**src/rtl/serial_sipo_receiver_if.sv**
```systemverilog
// Serial link plus word handshake between a serial source, the SIPO receiver
// and its word consumer. The master modport drives the link side (tb/source/consumer).
interface serial_sipo_receiver_if #(
   parameter int BITS = 8
);
   logic            si;
   logic            shift_en;
   logic            clear;
   logic            ack;
   logic [BITS-1:0] data;
   logic            valid;
   logic            overrun;
   logic            busy;

   modport master (
      output si, shift_en, clear, ack,
      input  data, valid, overrun, busy
   );

   modport slave (
      input  si, shift_en, clear, ack,
      output data, valid, overrun, busy
   );
endinterface

```
**src/rtl/serial_sipo_receiver.sv**
```systemverilog
// Serial-in parallel-out receiver: assembles BITS-wide words from a strobed
// serial stream and hands them off with a sticky-overrun valid/ack handshake.
module serial_sipo_receiver #(
   parameter  int BITS      = 8,
   parameter  bit MSB_FIRST = 1'b0,
   localparam int CNT_W     = $clog2(BITS)
) (
   input  logic                   clk_i,
   input  logic                   rst_n_i,
   serial_sipo_receiver_if.slave  bus
);

   localparam logic [CNT_W-1:0] CNT_LAST = CNT_W'(BITS - 1);

   logic [BITS-1:0]  sreg_q, sreg_d;
   logic [CNT_W-1:0] cnt_q, cnt_d;
   logic [BITS-1:0]  data_q, data_d;
   logic             valid_q, valid_d;
   logic             overrun_q, overrun_d;
   logic [BITS-1:0]  shifted;
   logic             done;

   // The shifted value on the final bit already contains the current SI,
   // so it is the completed word itself.
   generate
      if (MSB_FIRST) begin : g_msb
         assign shifted = {sreg_q[BITS-2:0], bus.si};
      end else begin : g_lsb
         assign shifted = {bus.si, sreg_q[BITS-1:1]};
      end
   endgenerate

   assign done = bus.shift_en && !bus.clear && (cnt_q == CNT_LAST);

   always_comb begin
      sreg_d    = sreg_q;
      cnt_d     = cnt_q;
      data_d    = data_q;
      valid_d   = valid_q;
      overrun_d = overrun_q;

      if (bus.clear) begin
         sreg_d    = '0;
         cnt_d     = '0;
         overrun_d = 1'b0;
      end else if (bus.shift_en) begin
         sreg_d = shifted;
         cnt_d  = done ? '0 : cnt_q + CNT_W'(1);
      end

      if (done) begin
         if (!valid_q || bus.ack) begin
            data_d  = shifted;
            valid_d = 1'b1;
         end else begin
            overrun_d = 1'b1;
         end
      end else if (bus.ack) begin
         valid_d = 1'b0;
      end
   end

   always_ff @(posedge clk_i or negedge rst_n_i) begin
      if (!rst_n_i) begin
         sreg_q    <= '0;
         cnt_q     <= '0;
         data_q    <= '0;
         valid_q   <= 1'b0;
         overrun_q <= 1'b0;
      end else begin
         sreg_q    <= sreg_d;
         cnt_q     <= cnt_d;
         data_q    <= data_d;
         valid_q   <= valid_d;
         overrun_q <= overrun_d;
      end
   end

   assign bus.data    = data_q;
   assign bus.valid   = valid_q;
   assign bus.overrun = overrun_q;
   assign bus.busy    = (cnt_q != '0);

endmodule
```
**src/flat_wrapper.sv**
```systemverilog
// flat-port wrapper written by rule: the top's interface ports become plain ports
module serial_sipo_receiver_flat 
#(
   parameter  int BITS      = 8,
   parameter  bit MSB_FIRST = 1'b0,
   localparam int CNT_W     = $clog2(BITS)
)
  (clk_i, rst_n_i, bus_si, bus_shift_en, bus_clear, bus_ack, bus_data, bus_valid, bus_overrun, bus_busy);
  serial_sipo_receiver_if #(.BITS(BITS)) bus_i ();
  input  logic clk_i;
  input  logic rst_n_i;
  input wire logic [$bits(bus_i.si)-1:0] bus_si;
  input wire logic [$bits(bus_i.shift_en)-1:0] bus_shift_en;
  input wire logic [$bits(bus_i.clear)-1:0] bus_clear;
  input wire logic [$bits(bus_i.ack)-1:0] bus_ack;
  output wire logic [$bits(bus_i.data)-1:0] bus_data;
  output wire logic [$bits(bus_i.valid)-1:0] bus_valid;
  output wire logic [$bits(bus_i.overrun)-1:0] bus_overrun;
  output wire logic [$bits(bus_i.busy)-1:0] bus_busy;
  assign bus_i.si = bus_si;
  assign bus_i.shift_en = bus_shift_en;
  assign bus_i.clear = bus_clear;
  assign bus_i.ack = bus_ack;
  assign bus_data = bus_i.data;
  assign bus_valid = bus_i.valid;
  assign bus_overrun = bus_i.overrun;
  assign bus_busy = bus_i.busy;
  serial_sipo_receiver #(.BITS(BITS), .MSB_FIRST(MSB_FIRST)) u_core (.clk_i(clk_i), .rst_n_i(rst_n_i), .bus(bus_i));
endmodule
```
**config.mk**
```make
export PLATFORM = ihp-sg13g2
export DESIGN_NAME = serial_sipo_receiver_flat
export DESIGN_NICKNAME = d
export VERILOG_FILES = /design/src/rtl/serial_sipo_receiver_if.sv /design/src/rtl/serial_sipo_receiver.sv /design/src/flat_wrapper.sv
export SDC_FILE = /design/constraint.sdc
export NUM_CORES = 1
export LEC_CHECK = 0
export BUFFER_PORTS_ARGS = -buffer_cell sg13g2_buf_2
export CORE_AREA = 18 18 81 84
export CTS_CLUSTER_SIZE = 5
export DETAILED_ROUTE_END_ITERATION = 8
export DIE_AREA = 0 0 99 102
export GPL_TIMING_DRIVEN = 1
export SLEW_MARGIN = 5
export SYNTH_ARGS = -nofsm -noshare
export SYNTH_HDL_FRONTEND = slang
export SYNTH_SLANG_ARGS = --single-unit
```
**constraint.sdc**
```tcl
create_clock -name clk_i -period 3.3 [get_ports clk_i]
set_input_delay 0.165 -clock clk_i [delete_from_list [all_inputs] [get_ports clk_i]]
set_output_delay 0.165 -clock clk_i [all_outputs]
set_load 0.005 [all_outputs]
```
==> run summary, run 1 <==
status: completed
sequential share of the synthesized area: 65.5%
RePlAce Congestion: 0.529
detailed-router iteration count before antenna repair: 4
CTS buffer count: 5
Crit Reg-Reg Startpoint: u_core.cnt_q[1]$_DFFE_PN0P_
final WL: 2230 um
max-fanout violation count: 0
count of cell types in the netlist: 15
# setup viols final: 0
Stages on worst setup path: 3
hold path start: bus_clear
Num Clock Sinks: 20
dpl ws: 2.01 ns
Layout area overhead: 14.2%
compound-cell area share of the yosys netlist: 4.85%
Clock Skews: 0.00593 ns
Peak VDD IR: 1440 uV
slowest cell on the critical path: nor4_2
xor/xnor cell area share of the yosys netlist: 2.91%
I/O pin total: 17
fmax: 833 MHz
Synth area leader: dfrbpq_1
depth of the CTS H-tree: 2
Gate Count Post-Synth: 68
All-Layer GR Usage: 3.62%
Slew headroom: 81.0%
DP Wirelength: 1670 um
cell with the most instances after synthesis: dfrbpq_1
max_cap viols: 0
hold-fix buffers at CTS: 0
initial core utilization: 37.3%
post-synthesis mux area share: 9.71%
number of global-route vias before repair: 618
synth cell count leaders: 20 x dfrbpq_1, 9 x nand2_1, 9 x nand2b_1
setup bufs post-CTS: 0
Routed Antenna Nets: 0
routed vias: 532
DR iter-0 viols: 29
Avg Vias per Cell: 5.78
cells resized by post-CTS repair: 0
synthesis warning total: 1
share of layout cells above drive strength 1: 23.9%
Tmin final: 1.20 ns
Leak: 149 nW
final core utilization: 42.6%
simple-gate share of the synthesized area: 15.7%
core area: 0.00401 mm2
Tcrit/Tclk final: 36.4%
Wirelength per Cell: 24.3 um
clk root buf: buf_2
Post-Synthesis Net Count: 74
CP Launch Type: register
Synth top area share: 65.5%
pin count of the biggest net entering global routing: 9
Syn Area/Cell: 22.0 um2
slew at the pin closest to its max-slew limit: 0.478 ns
Final Hold Vio Count: 0
RSZ-0062 raised after global routing: false
synth top area cells: dfrbpq_1 66%, mux2_1 9.7%, nand2b_1 5.5%
Worst EP arrival: 1.28 ns
worst setup margin: 2.10 ns
CTS tree: built
hold worst-path end: u_core.sreg_q[7]$_DFFE_PN0P_
Reg clk slew, reported paths: 0.06 ns
Post-Syn Area: 0.00150 mm2
family with the most delay on the worst path: simple AND/OR/NAND/NOR gates
Crit Path Class: register to register
Remaining DRCs: 0
tap cells: 0
TNS Setup: 0 ns
global-route wire length before repair: 3660 um
Die Ht: 102 um
CP Cell Sequence: nand3_1 > nor4_2 > mux2_1
max incr delay on CP: 0.44 ns
hold path depth: 2
Crit path required time: 3.38 ns
Hold/Removal Path Class: input port to register
ys flop type: dfrbpq_1
CP max FO: 8
reg2reg end: u_core.bus.data[2]$_DFFE_PN0P_
DIE WIDTH: 99 um
die area: 0.0101 mm2
worst-skew pair later-pin latency: 0.19 ns
Final Max Slew Viols: 0
total gr overflow: 0
Worst Setup SP: u_core.cnt_q[1]$_DFFE_PN0P_
Worst R2R Setup Slack: 2.10 ns
main combinational cell family by area after synthesis: simple AND/OR/NAND/NOR gates
CTS Buffer Depth: 2
row count: 17
Buf/Inv on CP: 0
crit end category: register
Post-layout nets: 100
IO Port Bufs: 16
R2R cell count: 3
initial antenna violation count: 0
Power Dens Cells: 250 mW/mm2
n_diodes: 0
#FFs+latches synth: 20
-- layer usage --
metal   up-vias  routed length [um]  global-route usage (%)
Metal2      239                1160                    8.56
Metal1      291                   -                       -
Metal3        2                1070                    6.13
Metal4        0                   1                       0
Metal5        -                   0                       0
-- logic make-up after synthesis --
| group | Yosys count |
|---|---|
| muxes | 8 |
| AOI/OAI and AO/OA | 8 |
| DFF | 20 |
| buffers and inverters | 3 |
| and+or+nand+nor | 26 |
| xor gates and xnor gates | 3 |
-- final cells by class --
class / count / area (um2)
inverters: 1 / 5.44
multi-input cells: 45 / 495
clock buffers: 5 / 45.4
fillers: 252 / 2300
flip-flops and latches: 20 / 980
repair buffers: 21 / 181
-- flip-flops by register name, summed over array words and instances (netlist names) --
name and cells:
u_core.bus.data 8, u_core.sreg_q 7, u_core.cnt_q 3, u_core.bus.overrun 1, u_core.bus.valid 1
-- cell usage in the layout (no fill, tap or decap) --
master	instances
buf_2	21
dfrbpq_1	20
nand2b_1	9
nand2_1	9
mux2_1	8
a21oi_1	7
buf_1	5
nor2_1	3
or3_1	2
xnor2_1	2
inv_1	1
nand3_1	1
o21ai_1	1
nor2b_1	1
nor4_2	1
xor2_1	1
-- worst max path at each step --
stage                                     endpoint  slack [ns]
CTS                 u_core.bus.data[2]$_DFFE_PN0P_        2.07
finish              u_core.bus.data[2]$_DFFE_PN0P_        2.10
detailed placement  u_core.bus.data[7]$_DFFE_PN0P_        2.01
global route        u_core.bus.data[2]$_DFFE_PN0P_        1.96
global placement    u_core.bus.data[4]$_DFFE_PN0P_        2.07
floorplan           u_core.bus.data[0]$_DFFE_PN0P_        2.25
-- stage by stage --
step	std cells	hold WS [ns]	total power [mW]	cell area, um2
after CTS	92	0.119	0.430	1710
after global routing	92	0.101	0.440	1710
after global placement	87	0.282	0.355	1660
after detailed placement	87	0.295	0.355	1660
final	92	0.126	0.427	1710
after floorplan	68	0.262	0.345	1500
-- report_power, final --
group | internal [mW] | switching [mW]
registers | 0.330 | 0.00201
clock network | 0.0301 | 0.0477
logic | 0.00804 | 0.00904
Note: power is estimated with default switching activity, not from simulation.
==> run 2, diff against run 1 <==
==> constraint.sdc (replaced) <==
create_clock -name clk_i -period 1.1 [get_ports clk_i]
set_input_delay 0.055 -clock clk_i [delete_from_list [all_inputs] [get_ports clk_i]]
set_output_delay 0.055 -clock clk_i [all_outputs]
set_load 0.005 [all_outputs]
==> run 2 against run 1 <==
  * Global-route usage up 0.063 points
  * Via count is 0.75% higher
  * Utilization rose by 0.23 points
  * Critical endpoint unchanged
  * Largest power group unchanged
==> run summary, run 2 (synthesis gave the netlist of run 1 again) <==
worst setup margin: 0.100 ns
fmax: 1000 MHz
Num Clock Sinks: 20
CP max FO: 8
Worst EP arrival: 1.07 ns
max-fanout violation count: 0
Crit Path Class: register to register
detailed-router iteration count before antenna repair: 2
Final Max Slew Viols: 0
I/O pin total: 17
Final Hold Vio Count: 0
pin count of the biggest net entering global routing: 9
depth of the CTS H-tree: 2
setup bufs post-CTS: 0
Fillers: 248
Clock Skews: 0.00355 ns
Min Hold Slack: 0.0224 ns
die area: 0.0101 mm2
# setup viols final: 0
crit end category: register
initial core utilization: 37.3%
Buf/Inv on CP: 1
All-Layer GR Usage: 3.68%
max_cap viols: 0
n_diodes: 0
CP Launch Type: register
number of global-route vias before repair: 616
Design Power: 1.28 mW
routed vias: 536
Tmin final: 1.00 ns
CP Cell Sequence: nand3_1 > nor4_2 > buf_2 > mux2_1
Leak: 149 nW
tap cells: 0
Post-layout nets: 101
Power Dens Cells: 746 mW/mm2
Peak VDD IR: 2630 uV
Crit path required time: 1.18 ns
DIE WIDTH: 99 um
RePlAce Congestion: 0.530
final WL: 2200 um
initial antenna violation count: 0
status: completed
row count: 17
Metal2 wire length: 1150 um
hold-fix buffers at CTS: 0
total gr overflow: 0
commonest non-fill, non-tap cell in the layout: buf_2
max FFs per register: 8
DP Wirelength: 1690 um
cells resized by post-CTS repair: 0
Reg clk slew, reported paths: 0.06 ns
CTS Buffer Depth: 2
CTS tree: built
most frequent cells in the layout: 22 x buf_2, 20 x dfrbpq_1, 9 x nand2b_1, 9 x nand2_1, 8 x mux2_1
family with the most delay on the worst path: simple AND/OR/NAND/NOR gates
CTS buffer count: 5
global-route wire length before repair: 3790 um
share of layout cells above drive strength 1: 24.7%
TNS Setup: 0 ns
max incr delay on CP: 0.23 ns
IO Port Bufs: 16
core area: 0.00401 mm2
Die Ht: 102 um
Slew headroom: 91.0%
DR iter-0 viols: 48
RSZ-0062 raised after global routing: false
routed length on Metal4: 0 um
Layout area overhead: 14.8%
Avg Vias per Cell: 5.76
dpl ws: 0.113 ns
Routed Antenna Nets: 0
clk root buf: buf_2
Hold/Removal Path Class: input port to register
WL Metal3: 1050 um
Tcrit/Tclk final: 90.9%
slowest cell on the critical path: dfrbpq_1
slew at the pin closest to its max-slew limit: 0.225 ns
worst-skew pair later-pin latency: 0.19 ns
Remaining DRCs: 0
Wirelength per Cell: 23.7 um
[run 2: cell count changes in the layout (fill, tap and decap cells not counted)]
cell   change
buf_2      +1
[run 2: path summary, 6_finish.rpt]
path	start	to	slack, ns	depth (start not counted)
setup / recovery	u_core.cnt_q[0]$_DFFE_PN0P_	u_core.bus.data[2]$_DFFE_PN0P_	0.10	4
hold / removal	bus_clear	u_core.cnt_q[2]$_DFFE_PN0P_	0.02	2
min in group asynchronous	rst_n_i	u_core.bus.valid$_DFFE_PN0P_	0.09	1
setup reg to reg	u_core.cnt_q[0]$_DFFE_PN0P_	u_core.bus.data[2]$_DFFE_PN0P_	0.10	4
hold reg to reg	u_core.bus.overrun$_DFF_PN0_	u_core.bus.overrun$_DFF_PN0_	0.31	2
max in group asynchronous	rst_n_i	u_core.sreg_q[2]$_DFFE_PN0P_	0.72	2
[run 2: cell type report]
cell class / instances / area (um2) / share of cell area (%)
multi-input cells: 45 / 495 / 28.9
inverters: 1 / 5.44 / 0.317
flip-flops and latches: 20 / 980 / 57.1
clock buffers: 5 / 45.4 / 2.64
repair buffers: 22 / 191 / 11.1
[run 2: stage by stage]
step	utilization [%]	area (um2)	cells
after floorplan	-	1500	68
after global placement	41.7	1670	88
after detailed placement	41.7	1670	88
after CTS	42.8	1720	93
after global routing	42.8	1720	93
final	42.8	1720	93
[run 2: metal layers]
layer   vias to the layer above  global-route usage (%)  share of wire [%]
Metal4                        0                       0                  0
Metal5                        -                       0                  0
Metal2                      240                    8.70                 52
Metal3                        0                    6.24                 48
Metal1                      296                       -                  -
[run 2: power breakdown]
group          switching [mW]  internal (mW)
registers             0.00615          0.991
logic                  0.0267         0.0241
clock network           0.142         0.0903
==> run 3, diff against run 2 <==
--- a/config.mk
+++ b/config.mk
@@ -6,11 +6,13 @@
 export NUM_CORES = 1
 export LEC_CHECK = 0
 export BUFFER_PORTS_ARGS = -buffer_cell sg13g2_buf_2
-export CORE_AREA = 18 18 81 84
+export CELL_PAD_IN_SITES_DETAIL_PLACEMENT = 0
+export CELL_PAD_IN_SITES_GLOBAL_PLACEMENT = 2
+export CORE_UTILIZATION = 34
 export CTS_CLUSTER_SIZE = 5
 export DETAILED_ROUTE_END_ITERATION = 8
-export DIE_AREA = 0 0 99 102
 export GPL_TIMING_DRIVEN = 1
+export PLACE_DENSITY_LB_ADDON = 0.1
 export SLEW_MARGIN = 5
 export SYNTH_ARGS = -nofsm -noshare
 export SYNTH_HDL_FRONTEND = slang
==> run 3 against run 2 <==
  * Sequential power is essentially flat
  * Sequential share of layout area shrank 0.42 points
  * Largest power group unchanged
  * First-iteration DRC count shrank 73%
  * Largest cell class unchanged
  * Worst setup slack lost 0.0022 ns
  * Non-clock buffer count grew 1
  * Count of clock-buffer cells in the layout is the same
  * Final area grew 0.74%
==> run summary, run 3 (synthesis gave the netlist of run 1 again) <==
status: completed
Design Power: 1.28 mW
initial antenna violation count: 0
design area: 0.00173 mm2
cells resized by post-CTS repair: 0
I/O pin total: 17
DIE WIDTH: 101 um
Fillers: 266
slew at the pin closest to its max-slew limit: 0.192 ns
max incr delay on CP: 0.22 ns
Peak VDD IR: 3360 uV
# setup viols final: 0
Clock Skews: 0.00744 ns
CP Cell Sequence: nand3_1 > nor4_2 > buf_4 > mux2_1
fmax: 998 MHz
tap cells: 0
Hold/Removal Path Class: input port to register
final WL: 2230 um
post-placement cell area: 0.00168 mm2
number of global-route vias before repair: 559
sw frac: 13.7%
Reg power frac: 77.8%
global-route wire length before repair: 3610 um
Final Hold Vio Count: 0
n_diodes: 0
Tmin final: 1.00 ns
most frequent cells in the layout: 21 x buf_2, 20 x dfrbpq_1, 9 x nand2b_1, 9 x nand2_1, 8 x mux2_1
TNS Setup: 0 ns
Tcrit/Tclk final: 91.1%
Slew headroom: 92.3%
initial core utilization: 35.4%
Leak: 162 nW
CTS Buffer Depth: 2
WL Metal3: 943 um
internal power: 1.11 mW
worst-skew pair later-pin latency: 0.19 ns
Die Ht: 101 um
total gr overflow: 0
setup bufs post-CTS: 0
Clk pwr share: 18.1%
Min Hold Slack: 0.0469 ns
Num Clock Sinks: 20
Routed Antenna Nets: 0
IO Port Bufs: 16
max FFs per register: 8
RSZ-0062 raised after global routing: false
CTS tree: built
max_cap viols: 0
Reg clk slew, reported paths: 0.06 ns
Post-layout nets: 102
RePlAce Congestion: 0.453
switching power: 0.175 mW
Wirelength per Cell: 23.7 um
CP Launch Type: register
CP max FO: 8
All-Layer GR Usage: 3.44%
depth of the CTS H-tree: 2
crit end category: register
share of layout cells above drive strength 1: 24.5%
row count: 17
clk root buf: buf_2
core area: 0.00423 mm2
DR iter-0 viols: 13
detailed-router iteration count before antenna repair: 4
DP Cell Count: 89
Combinational Power Share: 4.1%
Worst EP arrival: 1.08 ns
Power Dens Cells: 741 mW/mm2
Crit path required time: 1.17 ns
pin count of the biggest net entering global routing: 9
Layout area overhead: 15.7%
max-fanout violation count: 0
Avg Vias per Cell: 5.47
Layout Cells excl Fill: 94
die area: 0.0103 mm2
DP Wirelength: 1710 um
slowest cell on the critical path: dfrbpq_1
Crit Path Class: register to register
routed length on Metal4: 8 um
commonest non-fill, non-tap cell in the layout: buf_2
Final Max Slew Viols: 0
Remaining DRCs: 0
CTS buffer count: 5
routed vias: 514
hold-fix buffers at CTS: 0
Metal2 wire length: 1280 um
[run 3: cell count changes in the layout (fill, tap and decap cells not counted), sizes merged]
cell | before | now
buf | 27 | 28
[run 3: cell type report]
cell class	count	area, um2	area share, %
Clock buffer	5	45.4	2.62
Timing Repair Buffer	23	203	11.8
Multi-Input combinational cell	45	495	28.6
Sequential cell	20	980	56.7
Inverter	1	5.44	0.315
[run 3: path summary, 6_finish.rpt]
kind | from | slack [ns] | to | cells past startpoint
max | u_core.cnt_q[0]$_DFFE_PN0P_ | 0.1 | u_core.bus.data[0]$_DFFE_PN0P_ | 4
min | bus_clear | 0.05 | u_core.cnt_q[0]$_DFFE_PN0P_ | 2
max reg2reg | u_core.cnt_q[0]$_DFFE_PN0P_ | 0.1 | u_core.bus.data[0]$_DFFE_PN0P_ | 4
min reg2reg | u_core.bus.overrun$_DFF_PN0_ | 0.30 | u_core.bus.overrun$_DFF_PN0_ | 2
max in group asynchronous | rst_n_i | 0.78 | u_core.sreg_q[7]$_DFFE_PN0P_ | 2
min in group asynchronous | rst_n_i | 0.06 | u_core.bus.valid$_DFFE_PN0P_ | 1
[run 3: per-layer routing]
| metal | global-route usage (%) | up-vias | share of wire [%] |
|---|---|---|---|
| Metal1 | - | 299 | - |
| Metal2 | 9.22 | 211 | 57 |
| Metal3 | 5.12 | 4 | 42 |
| Metal4 | 0 | 0 | 0.36 |
| Metal5 | 0 | - | 0 |
[run 3: worst max-delay path, delay by kind of cell (launching register included)]
| kind | cells | cell delay, ns |
|---|---|---|
| and+or+nand+nor | 2 | 0.32 |
| buffers and inverters | 1 | 0.17 |
| muxes | 1 | 0.17 |
| DFF | 1 | 0.22 |
[run 3: power groups by stage]
stage	Clock (mW)	Sequential, mW	Combinational, mW
after floorplan	0	1.01	0.0238
after global placement	0	1.01	0.0533
after detailed placement	0	1.01	0.0536
after CTS	0.246	0.995	0.0542
after global routing	0.276	0.994	0.0590
final	0.232	0.997	0.0527
[run 3: metrics by stage]
step | utilization, % | setup slack, ns
floorplan | - | 0.0535
global placement | 39.7 | 0.130
detailed placement | 39.7 | 0.101
CTS | 40.8 | 0.0789
global route | 40.9 | 0.0157
finish | 40.9 | 0.0981
